### src/rtl/codigo_serializador_pkg.sv
`default_nettype none
// ============================================================================
// Module : codigo_pkg
// Brief  : Shared definitions for the 6-bit line code (code table, widths,
//          serializer state encoding). Used by the serializer and by any
//          future decoder/checker so both ends agree on the code set.
// Rev    : 1.0  initial release
// ============================================================================
package codigo_pkg;

  localparam int NUM_SIMBOLOS  = 22;
  localparam int CODIGO_ANCHO  = 6;
  localparam int SIMBOLO_ANCHO = 5;

  typedef logic [CODIGO_ANCHO-1:0]  codigo_t;
  typedef logic [SIMBOLO_ANCHO-1:0] simbolo_t;

  typedef enum logic [1:0] {
    REPOSO    = 2'd0,
    TRANSMITE = 2'd1,
    GUARDA    = 2'd2
  } estado_t;

  // Index -> codeword. Every codeword is non-zero so an idle line never
  // aliases to a legal word on the far end.
  localparam codigo_t TABLA_CODIGOS [NUM_SIMBOLOS] = '{
    6'd1,  6'd2,  6'd3,  6'd5,  6'd10, 6'd12, 6'd13, 6'd15,
    6'd20, 6'd21, 6'd22, 6'd23, 6'd25, 6'd30, 6'd31, 6'd32,
    6'd33, 6'd35, 6'd50, 6'd51, 6'd52, 6'd53
  };

  // True when the index addresses an entry of the code table.
  function automatic logic simbolo_valido(input simbolo_t s);
    return (s < SIMBOLO_ANCHO'(NUM_SIMBOLOS));
  endfunction

endpackage : codigo_pkg
`default_nettype wire

### src/rtl/codigo_serializador_if.sv
`default_nettype none
// ============================================================================
// Module : codigo_serializador_if
// Brief  : Symbol handshake plus serial line outputs of the code serializer.
//          master = symbol source / line monitor, slave = serializer.
// Rev    : 1.0  initial release
// ============================================================================
interface codigo_serializador_if;
  import codigo_pkg::*;

  simbolo_t    Simbolo;
  logic        SimboloValido;
  logic        Listo;
  logic        Salida;
  logic        SalidaValida;
  logic        Inicio;
  logic        Error;
  logic [7:0]  ContErrores;

  modport master (
    output Simbolo, SimboloValido,
    input  Listo, Salida, SalidaValida, Inicio, Error, ContErrores
  );

  modport slave (
    input  Simbolo, SimboloValido,
    output Listo, Salida, SalidaValida, Inicio, Error, ContErrores
  );

endinterface : codigo_serializador_if
`default_nettype wire

### src/rtl/codigo_serializador_tabla.sv
`default_nettype none
// ============================================================================
// Module : codigo_tabla
// Brief  : Combinational symbol index -> 6-bit codeword lookup with a valid
//          flag. Out-of-range indices return codeword 0 and valido_o = 0.
// Rev    : 1.0  initial release
// ============================================================================
module codigo_tabla
  import codigo_pkg::*;
(
  input  simbolo_t indice_i,
  output codigo_t  codigo_o,
  output logic     valido_o
);

  // Range check first so the table is never addressed past its last entry.
  always_comb begin
    valido_o = simbolo_valido(indice_i);
    codigo_o = '0;
    if (valido_o) begin
      codigo_o = TABLA_CODIGOS[indice_i];
    end
  end

endmodule : codigo_tabla
`default_nettype wire

### src/rtl/codigo_serializador.sv
`default_nettype none
// ============================================================================
// Module : codigo_serializador
// Brief  : Transmit side of the 6-bit line code. Accepts a symbol index,
//          looks up its codeword and shifts it out MSB first, BIT_CICLOS
//          clocks per bit, followed by GUARDA_BITS idle bit-times.
//          Out-of-range symbols are dropped with an Error pulse and counted.
// Rev    : 1.0  initial release
// ============================================================================
module codigo_serializador
  import codigo_pkg::*;
#(
  parameter int BIT_CICLOS  = 4,
  parameter int GUARDA_BITS = 1
) (
  input  wire logic           Reloj,
  input  wire logic           Reset_n,
  codigo_serializador_if.slave bus
);

  // A counter of width 0 is not representable, so one bit is the floor.
  localparam int c_ciclo_ancho  = (BIT_CICLOS  > 1) ? $clog2(BIT_CICLOS)  : 1;
  localparam int c_guarda_ancho = (GUARDA_BITS > 1) ? $clog2(GUARDA_BITS) : 1;
  localparam logic [c_ciclo_ancho-1:0]  c_ciclo_max  = c_ciclo_ancho'(BIT_CICLOS - 1);
  localparam logic [c_guarda_ancho-1:0] c_guarda_max =
    c_guarda_ancho'((GUARDA_BITS > 0) ? GUARDA_BITS - 1 : 0);
  localparam logic [2:0] c_ultimo_bit = 3'(CODIGO_ANCHO - 1);
  localparam logic       c_hay_guarda = (GUARDA_BITS > 0);

  estado_t                    estado_q;
  logic                       listo_q;
  logic                       salida_q;
  logic                       salida_valida_q;
  logic                       inicio_q;
  logic                       error_q;
  logic [7:0]                 cont_errores_q;
  logic [7:0]                 cont_errores_d;
  codigo_t                    desplaza_q;
  logic [c_ciclo_ancho-1:0]   ciclo_q;
  logic [2:0]                 bit_q;
  logic [c_guarda_ancho-1:0]  guarda_q;

  codigo_t w_codigo;
  logic    w_valido;
  logic    w_transferencia;

  codigo_tabla u_tabla (
    .indice_i (bus.Simbolo),
    .codigo_o (w_codigo),
    .valido_o (w_valido)
  );

  assign w_transferencia = bus.SimboloValido & listo_q;

  // Saturating next value of the dropped-symbol counter.
  always_comb begin
    cont_errores_d = cont_errores_q;
    if (cont_errores_q != 8'hFF) begin
      cont_errores_d = cont_errores_q + 8'd1;
    end
  end

  // Serializer FSM: owns state, shift register, counters and every output.
  always_ff @(posedge Reloj or negedge Reset_n) begin
    if (!Reset_n) begin
      estado_q        <= REPOSO;
      listo_q         <= 1'b1;
      salida_q        <= 1'b0;
      salida_valida_q <= 1'b0;
      inicio_q        <= 1'b0;
      error_q         <= 1'b0;
      cont_errores_q  <= 8'd0;
      desplaza_q      <= '0;
      ciclo_q         <= '0;
      bit_q           <= '0;
      guarda_q        <= '0;
    end else begin
      inicio_q <= 1'b0;
      error_q  <= 1'b0;
      unique case (estado_q)
        REPOSO: begin
          ciclo_q  <= '0;
          bit_q    <= '0;
          guarda_q <= '0;
          if (w_transferencia) begin
            if (w_valido) begin
              // First bit goes on the line the cycle after the transfer.
              estado_q        <= TRANSMITE;
              listo_q         <= 1'b0;
              desplaza_q      <= w_codigo;
              salida_q        <= w_codigo[CODIGO_ANCHO-1];
              salida_valida_q <= 1'b1;
              inicio_q        <= 1'b1;
            end else begin
              error_q        <= 1'b1;
              cont_errores_q <= cont_errores_d;
            end
          end
        end

        TRANSMITE: begin
          if (ciclo_q == c_ciclo_max) begin
            ciclo_q <= '0;
            if (bit_q == c_ultimo_bit) begin
              bit_q           <= '0;
              salida_q        <= 1'b0;
              salida_valida_q <= 1'b0;
              if (c_hay_guarda) begin
                estado_q <= GUARDA;
              end else begin
                estado_q <= REPOSO;
                listo_q  <= 1'b1;
              end
            end else begin
              bit_q      <= bit_q + 3'd1;
              salida_q   <= desplaza_q[CODIGO_ANCHO-2];
              desplaza_q <= {desplaza_q[CODIGO_ANCHO-2:0], 1'b0};
            end
          end else begin
            ciclo_q <= ciclo_q + 1'b1;
          end
        end

        GUARDA: begin
          if (ciclo_q == c_ciclo_max) begin
            ciclo_q <= '0;
            if (guarda_q == c_guarda_max) begin
              guarda_q <= '0;
              estado_q <= REPOSO;
              listo_q  <= 1'b1;
            end else begin
              guarda_q <= guarda_q + 1'b1;
            end
          end else begin
            ciclo_q <= ciclo_q + 1'b1;
          end
        end

        default: begin
          estado_q        <= REPOSO;
          listo_q         <= 1'b1;
          salida_q        <= 1'b0;
          salida_valida_q <= 1'b0;
          ciclo_q         <= '0;
          bit_q           <= '0;
          guarda_q        <= '0;
        end
      endcase
    end
  end

  assign bus.Listo        = listo_q;
  assign bus.Salida       = salida_q;
  assign bus.SalidaValida = salida_valida_q;
  assign bus.Inicio       = inicio_q;
  assign bus.Error        = error_q;
  assign bus.ContErrores  = cont_errores_q;

endmodule : codigo_serializador
`default_nettype wire
### src/flat_wrapper.sv
// flat-port wrapper written by rule: the top's interface ports become plain ports
module codigo_serializador_flat import codigo_pkg::*;
#(
  parameter int BIT_CICLOS  = 4,
  parameter int GUARDA_BITS = 1
)
  (Reloj, Reset_n, bus_Simbolo, bus_SimboloValido, bus_Listo, bus_Salida, bus_SalidaValida, bus_Inicio, bus_Error, bus_ContErrores);
  codigo_serializador_if bus_i ();
  input  wire logic Reloj;
  input  wire logic Reset_n;
  input wire logic [$bits(bus_i.Simbolo)-1:0] bus_Simbolo;
  input wire logic [$bits(bus_i.SimboloValido)-1:0] bus_SimboloValido;
  output wire logic [$bits(bus_i.Listo)-1:0] bus_Listo;
  output wire logic [$bits(bus_i.Salida)-1:0] bus_Salida;
  output wire logic [$bits(bus_i.SalidaValida)-1:0] bus_SalidaValida;
  output wire logic [$bits(bus_i.Inicio)-1:0] bus_Inicio;
  output wire logic [$bits(bus_i.Error)-1:0] bus_Error;
  output wire logic [$bits(bus_i.ContErrores)-1:0] bus_ContErrores;
  assign bus_i.Simbolo = bus_Simbolo;
  assign bus_i.SimboloValido = bus_SimboloValido;
  assign bus_Listo = bus_i.Listo;
  assign bus_Salida = bus_i.Salida;
  assign bus_SalidaValida = bus_i.SalidaValida;
  assign bus_Inicio = bus_i.Inicio;
  assign bus_Error = bus_i.Error;
  assign bus_ContErrores = bus_i.ContErrores;
  codigo_serializador #(.BIT_CICLOS(BIT_CICLOS), .GUARDA_BITS(GUARDA_BITS)) u_core (.Reloj(Reloj), .Reset_n(Reset_n), .bus(bus_i));
endmodule
### config.mk
export PLATFORM = asap7
export DESIGN_NAME = codigo_serializador_flat
export DESIGN_NICKNAME = d
export VERILOG_FILES = /design/src/rtl/codigo_serializador_pkg.sv /design/src/rtl/codigo_serializador_if.sv /design/src/rtl/codigo_serializador_tabla.sv /design/src/rtl/codigo_serializador.sv /design/src/flat_wrapper.sv
export SDC_FILE = /design/constraint.sdc
export NUM_CORES = 1
export LEC_CHECK = 0
export ABC_AREA = 0
export BUFFER_PORTS_ARGS = -buffer_cell BUFx2_ASAP7_75t_R
export CORE_UTILIZATION = 58
export CORNER = BC
export DETAILED_ROUTE_END_ITERATION = 12
export PLACE_DENSITY = 0.78
export SYNTH_ARGS = -nofsm -noshare
export SYNTH_HDL_FRONTEND = slang
export SYNTH_SLANG_ARGS = --single-unit
### constraint.sdc
# times in ps, capacitances in fF
create_clock -name Reloj -period 200 [get_ports Reloj]
set_input_delay 10 -clock Reloj [delete_from_list [all_inputs] [get_ports Reloj]]
set_output_delay 10 -clock Reloj [all_outputs]
set_load 0.5 [all_outputs]
# After elaboration in Yosys (flattened, before gate mapping)
# Memory sizes are Yosys's and may differ from the RTL's.
# Index checks and enable logic that the tools add are counted.
# classes
muxes	43
magnitude_cmp	2
add_sub_neg	4
reduce_logical	11
n_eq_ne	12
n_bitwise	5
# ops
cell	count
$mux 1	20
$mux 5	4
$mux 2	8
$reduce_and 5->1	3
$mux 6	2
$pmux 5 s2	1
$pmux 1 s3	3
$add 8x1->8 const B	1
$ne 2x1->1 const B	4
$ne 8x8->1 const B	1
$reduce_and 4->1	2
$ge 6x6->1 const B	1
$mux 3	2
$ne 2x2->1 const B	3
$not 5->6	1
$pmux 2 s3	1
$pmux 3 s2	1
$reduce_and 6->1	1
$lt 5x5->1 const B	1
$eq 2x2->1 const B	2
$reduce_and 2->1	2
$add 3x1->3 const B	1
$eq 3x3->1 const B	1
$not 1->1	3
8 further kinds	8
# word_totals
input_bits	8
mem_count	1
output_inout_bits	13
ff_bits	26
romBits	192
# mem_list
memory	depth	width	rd	rd_ports_with_merged_regs	wr	line	source
(no name shown)	32	6	1	0	0	codigo_serializador_tabla.sv:21	codigo_o = TABLA_CODIGOS[indice_i];

# Depth between registers and ports, before layout
# Gate-level depths: netlist (run 1).
# logic_depth
depth_word	7
ltp_mapped	7

# Hierarchy
# A second synthesis (run 1) with hierarchy kept.
# hier_totals
cells_unflattened	182
area_unflattened_um2	24.669
# modules_own_cells
mod	cells_each	seq_area_each_um2	n_inst	area_per_inst_um2
codigo_serializador	141	9.477	1	20.645
codigo_tabla	41	0.000	1	4.024

# Worst setup path after synthesis (run 1)
# Ideal clock, no wire load.
# synth_timing
path_kind	flip-flop to flip-flop
from	register u_core.estado_q[0]
to	register u_core.desplaza_q[3]
path_stages_with_launch	7
setup_ps	15.0
setup_slack_ps	22.9
required_ps	185.0
period_less_slack_ps	177.1
n_path_buf	1
arrival_ps	162.1
cell_sequence	DFFASRHQNx1 > INVx1 > AND2x2 > AO32x1 > BUFx3 > OA211x2 > AOI21x1
# synth_between
elab_chain_len	3
elab_cells_between_ends	9
# synth_lines
element	line	source
start, declared	codigo_serializador.sv:30	estado_t estado_q;
start signal, assigned	codigo_serializador.sv:66	estado_q <= REPOSO;
start signal, assigned	codigo_serializador.sv:88	estado_q <= TRANSMITE;
start signal, assigned	codigo_serializador.sv:109	estado_q <= GUARDA;
$eq 2x1->1 / $logic_not 2->1 (equally long branches)	codigo_serializador.sv:80	unique case (estado_q)
$ne 2x2->1 (no source line), or another cell as far along	--	
$reduce_and 5->1 (no source line)	--	
end signal, assigned	codigo_serializador.sv:90	desplaza_q <= w_codigo;
end signal, assigned	codigo_serializador.sv:117	desplaza_q <= {desplaza_q[CODIGO_ANCHO-2:0], 1'b0};
end, declared	codigo_serializador.sv:38	codigo_t desplaza_q;
# Parallel ways exist; a longest one is shown, timed or not.
# A chain may end at the register's enable or synchronous reset.

# Worst setup path in the final report (run 1)
# layout_timing
from	register u_core.estado_q[0]
to	register u_core.desplaza_q[1]
# The elaborated chain is that of the path after synthesis.

==> results of run 1 <==
-- layout by cell type (no fill, tap or decap), types with 2 or more instances in the layout --
| cell | Yosys | routed |
|---|---|---|
| OAI21x1 | 6 | 6 |
| AND3x1 | 6 | 6 |
| TIEHIx1 | 1 | 25 |
| OA21x2 | 4 | 4 |
| OR4x1 | 4 | 4 |
| OA211x2 | 5 | 5 |
| INVx1 | 30 | 30 |
| AOI21x1 | 3 | 3 |
| AO21x1 | 13 | 13 |
| XNOR2x1 | 2 | 2 |
| AO221x1 | 2 | 2 |
| AND2x2 | 10 | 10 |
| BUFx3 | 1 | 5 |
| OR2x2 | 2 | 2 |
| NAND2x1 | 8 | 8 |
| OA22x2 | 2 | 2 |
| XNOR2x2 | 5 | 5 |
| OR3x1 | 7 | 7 |
| DFFASRHQNx1 | 25 | 25 |
| BUFx2 | 3 | 29 |
| AO32x1 | 4 | 4 |
| NOR2x1 | 7 | 7 |
-- worst max path at each step --
stage          slack (ps)  cells past startpoint                from                   endpoint
6_report               16                      6  u_core.estado_q[0]       u_core.desplaza_q[1]
5_1_grt                11                      6  u_core.estado_q[0]       u_core.desplaza_q[1]
4_1_cts                17                      6  u_core.estado_q[0]       u_core.desplaza_q[1]
3_5_place_dp           20                      5  u_core.estado_q[0]            u_core.bit_q[2]
3_3_place_gp           24                      5  u_core.estado_q[1]  u_core.bus.ContErrores[3]
2_1_floorplan          23                      6  u_core.estado_q[0]       u_core.desplaza_q[3]
-- flip-flops by register name, summed over array words and instances, names as in the netlist --
| signal | count |
|---|---|
| u_core.bit_q | 3 |
| u_core.bus.ContErrores | 8 |
| u_core.bus.Error | 1 |
| u_core.bus.Inicio | 1 |
| u_core.bus.Listo | 1 |
| u_core.bus.Salida | 1 |
| u_core.bus.SalidaValida | 1 |
| u_core.ciclo_q | 2 |
| u_core.desplaza_q | 5 |
| u_core.estado_q | 2 |
-- where the power goes --
part           total, W  internal, W  switching (W)
Sequential     0.000300     0.000249      0.0000502
Combinational  0.000326     0.000167       0.000159
Clock          0.000111    0.0000545      0.0000562
-- final cells by class --
class	count	area (sq um)
clock buffers	4	0.452
flip-flops and latches	25	9.48
inverters	31	1.37
fillers	197	9.80
well taps	44	1.28
multi-input cells	98	10.4
repair buffers	31	2.33
tie cells	25	1.09
-- per-layer routing --
layer	up-vias	share of wire
M6	0	0
M3	72	0.52
M4	11	0.088
M1	618	-
M5	0	0.025
M2	873	0.37
M7	-	0
-- kinds of logic (layout without fill, tap and decap cells) --
logic type                count (synthesis)  after routing  synth area share
and+or+nand+nor                          50             50             0.216
DFF                                      25             25             0.428
xor gates and xnor gates                  7              7            0.0520
buffers and inverters                    39             66            0.0993
AOI/OAI and AO/OA                        41             41             0.203
other                                     1             25           0.00197
-- worst reg2reg max path: stages, from the launching register on --
cell and delay [ps]:
DFFASRHQNx1 58, INVx1 18, AND2x2 25, AO32x1 28
BUFx3 20, OAI21x1 6, OA22x2 17
-- stage by stage --
step	power [W]	cell area, sq um	cells
after floorplan	0.000562	23.2	187
after global placement	0.000623	25.6	248
after detailed placement	0.000629	25.6	248
after CTS	0.000738	26.4	258
after global routing	0.000761	26.4	258
final	0.000737	26.4	258
==> out/metrics.cfg, run 1 <==
[status]
status=finished clean

[sta]
clock.fmax_mhz=5430
setup_tns_ps=0
setup_viol=0
hold_slack_ps=2.85
clock_skew_ps=3.56
fin_crit_sh=0.920
finalMaxSlewViolations=0
rsz0062_at_grt=false
hold_viol_final=0
worst_slew_margin_rel=0.759
period_needed_ps=184
worst_pin_slew_ps=77.0
layout_setup_ws_ps=16.0

[placed_design]
dp_hpwl_um=290
io_buffers=20
dp_slack_ps=20.0
gp_congestion=0.499

[detailed_routing]
drt_iter0_markers=43
drtAntennaViolNets=0
first_pass_iters=2
wl_m4_um=32
vias=1574
drc_errors=0
routed-wl-m3_um=189
drt-m2-wl_um=133
routed_via_density=6.10
drt_wl_total_um=364
wl_per_cell_um=1.41

[synth]
synth.most_common_cell=INVx1
synthCells=163
synthesis.area_sq_um=22.2
synth-seq-cells=25
postSynthAreaPerCell_sq_um=0.136
yosys-top-cells-area=DFFASRHQNx1 43%, INVx1 5.9%, AO21x1 5.1%, AND2x2 3.9%, XNOR2x2 3.6%
async_flop_share=1.00
yosysWarnings=1
synth_ff_type=DFFASRHQNx1
seq_area_frac_synth=0.428
yosysTopAreaCellShare=0.428
synth_commonest_cells=30 x INVx1, 25 x DFFASRHQNx1, 13 x AO21x1, 10 x AND2x2, 8 x NAND2x1
synth.distinct_cells=33
yosys.area.top_type=DFFASRHQNx1

[clock_network]
clock_path_buffers=2
cts-resized-gates=0
clk_latency_ps=37
cts_sinks=25
clk_pin_slew_worst_paths_ps=31
cts_post_setup_buffers_inserted=0
ctsHtreeMaxLevel=1
hold_buffers=6
cts_buffers=3
cts_root_buf=BUFx2
cts_tree=done

[global_route]
grt.m3_usage=0.151
use_m4=0.0223
grt_busiest_layer=M2
grt_pass1_vias=1458
grtUsageTotal=0.0710
grt_util_m2=0.152
grt_max_degree=25
grt_pass1_wl_um=620
overflow=0

[job]
max_cap_violations=0

[floorplanning]
start_util=0.611
pin_count=21
die_area_sq_um=66.9
design.core.area_sq_um=36.2
die_w_um=8.18
die_h_um=8.18
num_rows=22

[setup_path]
path_cells=INVx1 -> AND2x2 -> AO32x1 -> BUFx3 -> OAI21x1 -> OA22x2
critPathKind=flop to flop
critPathArrivalTime_ps=209
r2r_end=u_core.desplaza_q[1]
max_stage_delay_ps=58
rr_worst_depth=6
r2r-start=u_core.estado_q[0]
path_buf_inv=2
cp_data_required_time_ps=224
worst_path_max_delay_cell=DFFASRHQNx1
end_kind=flop
cp-start-kind=flop
ff2ff_setup_slack_ps=16
crit_fanout=6
crit_family=flip-flops

[layout]
fin_nets=223
drive_gt1_frac=0.318
utilization=0.730
diodes=0
layout-area-overhead-vs-synth_pct=19.3

[power_and_ir_drop]
leakage_nw=13.2
peakVddDrop_mv=8.67
powerDensity_mw_per_mm2=27900

[hold_path]
hold_start=bus_Simbolo[4]
hp-class=input pin to flop
hold_depth=2
hold_end=u_core.bus.Error

No activity file was read; power rests on OpenSTA's default activity.
==> run 2: changes to the inputs <==
--- a/config.mk
+++ b/config.mk
@@ -7,10 +7,13 @@
 export LEC_CHECK = 0
 export ABC_AREA = 0
 export BUFFER_PORTS_ARGS = -buffer_cell BUFx2_ASAP7_75t_R
-export CORE_UTILIZATION = 58
+export CELL_PAD_IN_SITES_DETAIL_PLACEMENT = 0
+export CELL_PAD_IN_SITES_GLOBAL_PLACEMENT = 1
+export CORE_MARGIN = 2
+export CORE_UTILIZATION = 46
 export CORNER = BC
 export DETAILED_ROUTE_END_ITERATION = 12
-export PLACE_DENSITY = 0.78
+export PLACE_DENSITY = 0.77
 export SYNTH_ARGS = -nofsm -noshare
 export SYNTH_HDL_FRONTEND = slang
 export SYNTH_SLANG_ARGS = --single-unit
==> out/metrics.cfg, run 2 (synthesized netlist as in run 1, its figures left out) <==
[floorplanning]
die_area_sq_um=120
pin_count=21
die_w_um=10.9
design.core.area_sq_um=46.3
num_rows=25
die_h_um=10.9
start_util=0.479

[placed_design]
dp_hpwl_um=321
gp_congestion=0.575
io_buffers=20
post_dp_cell_area_sq_um=25.7
placedCellCount=254

[power_and_ir_drop]
peakVddDrop_mv=5.36
powerDensity_mw_per_mm2=27700
leakage_nw=13.2

[sta]
setup_viol=0
finalMaxSlewViolations=0
clock.fmax_mhz=5370
hold_viol_final=0
setup_tns_ps=0
clock_skew_ps=4.55
fin_crit_sh=0.932
worst_pin_slew_ps=78.6
period_needed_ps=186
rsz0062_at_grt=false
worst_slew_margin_rel=0.754

[setup_path]
max_stage_delay_ps=58
worst_path_max_delay_cell=DFFASRHQNx1
critPathKind=flop to flop
end_kind=flop
rr_worst_depth=5
cp-start-kind=flop
critPathArrivalTime_ps=209
path_cells=AND2x2 -> AND5x2 -> OAI21x1 -> OR4x1 -> XNOR2x1
crit_fanout=5
cp_data_required_time_ps=223

[global_route]
grt_pass1_wl_um=666
grtUsageTotal=0.0408
grt.m3_usage=0.0813
use_m4=0.0145
grt_max_degree=25
overflow=0
grt_pass1_vias=1475
grt_util_m2=0.0894
grt_busiest_layer=M2

[detailed_routing]
routed-wl-m3_um=200
wl_m4_um=39
wl_per_cell_um=1.53
drt-m2-wl_um=153
drc_errors=0
vias=1591
drtAntennaViolNets=0
drt_wl_total_um=403
first_pass_iters=2
drt_iter0_markers=51
routed_via_density=6.03

[clock_network]
clock_path_buffers=2
cts_buffers=3
cts_tree=done
cts_root_buf=BUFx2
ctsHtreeMaxLevel=1
cts_sinks=25
clk_pin_slew_worst_paths_ps=32
clk_latency_ps=37

[status]
status=finished clean

[layout]
diodes=0
fillerInstances=261
final_cell_mix=30 x INVx1, 29 x BUFx2, 25 x DFFASRHQNx1, 25 x TIEHIx1, 13 x AO21x1
layout-area-overhead-vs-synth_pct=20.1
fin_nets=223
drive_gt1_frac=0.318
final_common_cell=INVx1
multi_input_area_sq_um=10.4
fin_cells=264
regArea_sq_um=9.48
largest_register_ffs=8
postLayoutCellArea_sq_um=26.6

[job]
max_cap_violations=0

[hold_path]
hold_depth=2
hp-class=input pin to flop

[run 2: worst paths after layout]
kind | start | endpoint | slack (ps)
setup / recovery | u_core.estado_q[0] | u_core.bus.ContErrores[3] | 14
setup reg to reg | u_core.estado_q[0] | u_core.bus.ContErrores[3] | 14
min in group asynchronous | Reset_n | u_core.bus.Listo | 5
hold reg to reg | u_core.bus.SalidaValida | u_core.bus.SalidaValida | 40
max in group asynchronous | Reset_n | u_core.desplaza_q[2] | 153
hold / removal | bus_Simbolo[4] | u_core.bus.Error | 4
[run 2: per-stage QoR]
step | hold slack, ps | power, W | util | setup WS (ps)
after global routing | 2.79 | 0.000769 | 0.575 | 8.53
final | 3.91 | 0.000739 | 0.575 | 13.6
after global placement | 24.5 | 0.000627 | 0.556 | 23.8
after CTS | 1.06 | 0.000744 | 0.575 | 14.3
after floorplan | -15.8 | 0.000562 | - | 22.9
after detailed placement | 25.0 | 0.000632 | 0.556 | 21.2
[run 2: where the power goes]
| part | leakage, nW | internal (W) | switching, W | total (W) |
|---|---|---|---|---|
| Clock | 0.359 | 0.0000545 | 0.0000569 | 0.000111 |
| Sequential | 2.81 | 0.000249 | 0.0000505 | 0.000300 |
| Combinational | 10.0 | 0.000167 | 0.000160 | 0.000327 |
[run 2: routing by layer]
layer	part of all wire	vias up
M3	0.50	94
M1	-	618
M2	0.38	868
M6	0	0
M5	0.025	0
M4	0.097	11
M7	0	-
[run 2: layout make-up]
cell class / count / area share
Tie cell: 25 / 0.0411
Multi-Input combinational cell: 98 / 0.392
Tap cell: 50 / 0.0548
Clock buffer: 4 / 0.0170
Sequential cell: 25 / 0.356
Timing Repair Buffer: 31 / 0.0876
Inverter: 31 / 0.0515
[run 2: worst max-delay path, delay by kind of cell, from the launching register on]
family / cells / cell delay (ps)
flip-flops: 1 / 58
XOR/XNOR: 1 / 10
AND/OR/NAND/NOR: 3 / 85
AO/OA/AOI/OAI: 1 / 18
[run 2: timing repair]
item	CTS	global route
setup buffers	0	0
hold buffers	6	0
setup endpoints to repair	0	0
endpoints found under the hold margin	26	0
gates resized for setup	0	0
==> run 3: changes to the inputs <==
--- a/config.mk
+++ b/config.mk
@@ -10,10 +10,12 @@
 export CELL_PAD_IN_SITES_DETAIL_PLACEMENT = 0
 export CELL_PAD_IN_SITES_GLOBAL_PLACEMENT = 1
 export CORE_MARGIN = 2
-export CORE_UTILIZATION = 46
+export CORE_UTILIZATION = 47
 export CORNER = BC
 export DETAILED_ROUTE_END_ITERATION = 12
-export PLACE_DENSITY = 0.77
+export PLACE_DENSITY = 0.78
 export SYNTH_ARGS = -nofsm -noshare
 export SYNTH_HDL_FRONTEND = slang
+export SYNTH_HIERARCHICAL = 1
+export SYNTH_MINIMUM_KEEP_SIZE = 0
 export SYNTH_SLANG_ARGS = --single-unit
==> out/metrics.cfg, run 3 <==
[floorplanning]
design.core.area_sq_um=50.4
num_rows=26
die_w_um=11.2
pin_count=21
die_h_um=11.2
start_util=0.489
die_area_sq_um=126

[placed_design]
io_buffers=20
gp_congestion=0.543
dp_slack_ps=13.9
dp_hpwl_um=381

[sta]
setup_tns_ps=0
clock_skew_ps=4.32
layout_setup_ws_ps=6.68
hold_viol_final=0
period_needed_ps=193
finalMaxSlewViolations=0
fin_crit_sh=0.967
rsz0062_at_grt=false
worst_slew_margin_rel=0.761
setup_viol=0
clock.fmax_mhz=5170
worst_pin_slew_ps=76.4

[setup_path]
critPathKind=flop to flop
worst_path_max_delay_cell=DFFASRHQNx1
crit_fanout=8
crit_cells=4
path_cells=NAND2x1 -> OR4x1 -> OR5x1 -> XNOR2x2
critPathArrivalTime_ps=218
r2r-start=u_core/estado_q[0]
cp-start-kind=flop
endpoint=u_core/bus.ContErrores[3]
crit_start=u_core/estado_q[0]
path_buf_inv=0
rr_worst_depth=4
end_kind=flop
max_stage_delay_ps=64
r2r_end=u_core/bus.ContErrores[3]
crit_family=simple AND/OR/NAND/NOR gates
cp_data_required_time_ps=225
ff2ff_setup_slack_ps=7

[layout]
layout-area-overhead-vs-synth_pct=19.4
fin_nets=244
drive_gt1_frac=0.370
largest_register_ffs=8
final_cell_mix=31 x INVx1, 30 x BUFx2, 25 x DFFASRHQNx1, 25 x TIEHIx1, 15 x AO21x1
diodes=0
final_common_cell=INVx1

[power_and_ir_drop]
sequentialPowerShare=0.335
leakage_nw=14.6
p_int_w=0.000540
peakVddDrop_mv=6.48
switchingPower_w=0.000319
swShare=0.372
clkPwrFrac=0.133
combPwrFrac=0.532
powerDensity_mw_per_mm2=29200

[detailed_routing]
drc_errors=0
routed_via_density=6.40
vias=1837
drt_wl_total_um=488
drtAntennaViolNets=0
first_pass_iters=2
wl_per_cell_um=1.70
drt_iter0_markers=62

[clock_network]
clk_latency_ps=37
ctsHtreeMaxLevel=1
cts_tree=done
clock_path_buffers=2
cts_buffers=3
cts_post_setup_buffers_inserted=0
clk_pin_slew_worst_paths_ps=34
cts-resized-gates=0
cts_sinks=25
hold_buffers=7
cts_root_buf=BUFx2

[global_route]
grt_pass1_wl_um=817
grt_pass1_vias=1749
grtUsageTotal=0.0485
grt_max_degree=25
overflow=0

[synth]
seq_area_frac_synth=0.384
synthesis.area_sq_um=24.7
synth.most_common_cell=INVx1
yosysWarnings=34
synthCells=182
yosysTopAreaCellShare=0.384
synth_commonest_cells=31 x INVx1, 25 x DFFASRHQNx1, 15 x AO21x1, 12 x OA21x2, 10 x AND2x2
synth.distinct_cells=35
yosys-top-cells-area=DFFASRHQNx1 38%, INVx1 5.5%, AO21x1 5.3%, OA21x2 5.0%, AO31x2 4.7%
postSynthAreaPerCell_sq_um=0.136
synth-seq-cells=25
yosys.area.top_type=DFFASRHQNx1
async_flop_share=1.00
synth_ff_type=DFFASRHQNx1

[job]
max_cap_violations=0

[status]
status=finished clean

[hold_path]
hp-class=input pin to flop

-- run 3: kinds of logic after synthesis --
group,after synthesis,synth area share
and+or+nand+nor,56,0.216
AOI/OAI and AO/OA,54,0.272
buffers and inverters,40,0.0869
DFF,25,0.384
xor gates and xnor gates,6,0.0390
other,1,0.00177
-- run 3: metrics by stage --
stage,utilization,total power [W],cells,hold slack [ps],instance area (sq um)
global placement,0.565,0.000738,276,24.5,28.5
global route,0.584,0.000891,287,7.36,29.5
CTS,0.584,0.000863,287,5.83,29.5
detailed placement,0.565,0.000748,276,25.2,28.5
floorplan,-,0.000653,206,-15.8,25.7
finish,0.584,0.000859,287,6.32,29.5
-- run 3: power by group through the flow --
stage / logic, W / registers (W) / clock network [W]
2_1_floorplan: 0.000363 / 0.000290 / 0
3_3_place_gp: 0.000447 / 0.000291 / 0
3_5_place_dp: 0.000455 / 0.000293 / 0
6_report: 0.000457 / 0.000288 / 0.000115
5_1_grt: 0.000480 / 0.000291 / 0.000120
4_1_cts: 0.000460 / 0.000287 / 0.000115
-- run 3: final cells by class --
cell class,count,area [sq um]
repair buffers,33,2.49
inverters,32,1.41
well taps,52,1.52
fillers,283,21.0
tie cells,25,1.09
flip-flops and latches,25,9.48
multi-input cells,116,13.0
clock buffers,4,0.452
-- run 3: worst min-delay path by stage --
stage	start	to	slack, ps	cells after the start
after floorplan	Reset_n	u_core/bus.Listo	-16	0
after detailed placement	Reset_n	u_core/bit_q[0]	25	1
after CTS	bus_Simbolo[4]	u_core/bus.Inicio	6	3
final	bus_Simbolo[4]	u_core/bus.Inicio	6	3
after global routing	bus_Simbolo[4]	u_core/bus.Inicio	7	3
after global placement	Reset_n	u_core/ciclo_q[1]	24	1
-- run 3: worst register-to-register path: cells and delay by family, from the launching register on --
| kind | cells | stage delay, ps |
|---|---|---|
| flip-flops | 1 | 64 |
| AND/OR/NAND/NOR | 3 | 94 |
| XOR/XNOR | 1 | 23 |
-- run 3: routing by layer --
metal	track usage	up-vias	routed length [um]
M3	0.109	79	268
M6	0	0	0
M1	-	709	-
M4	0.0115	11	32
M7	0	-	0
M5	0.00891	0	8
M2	0.103	1038	179
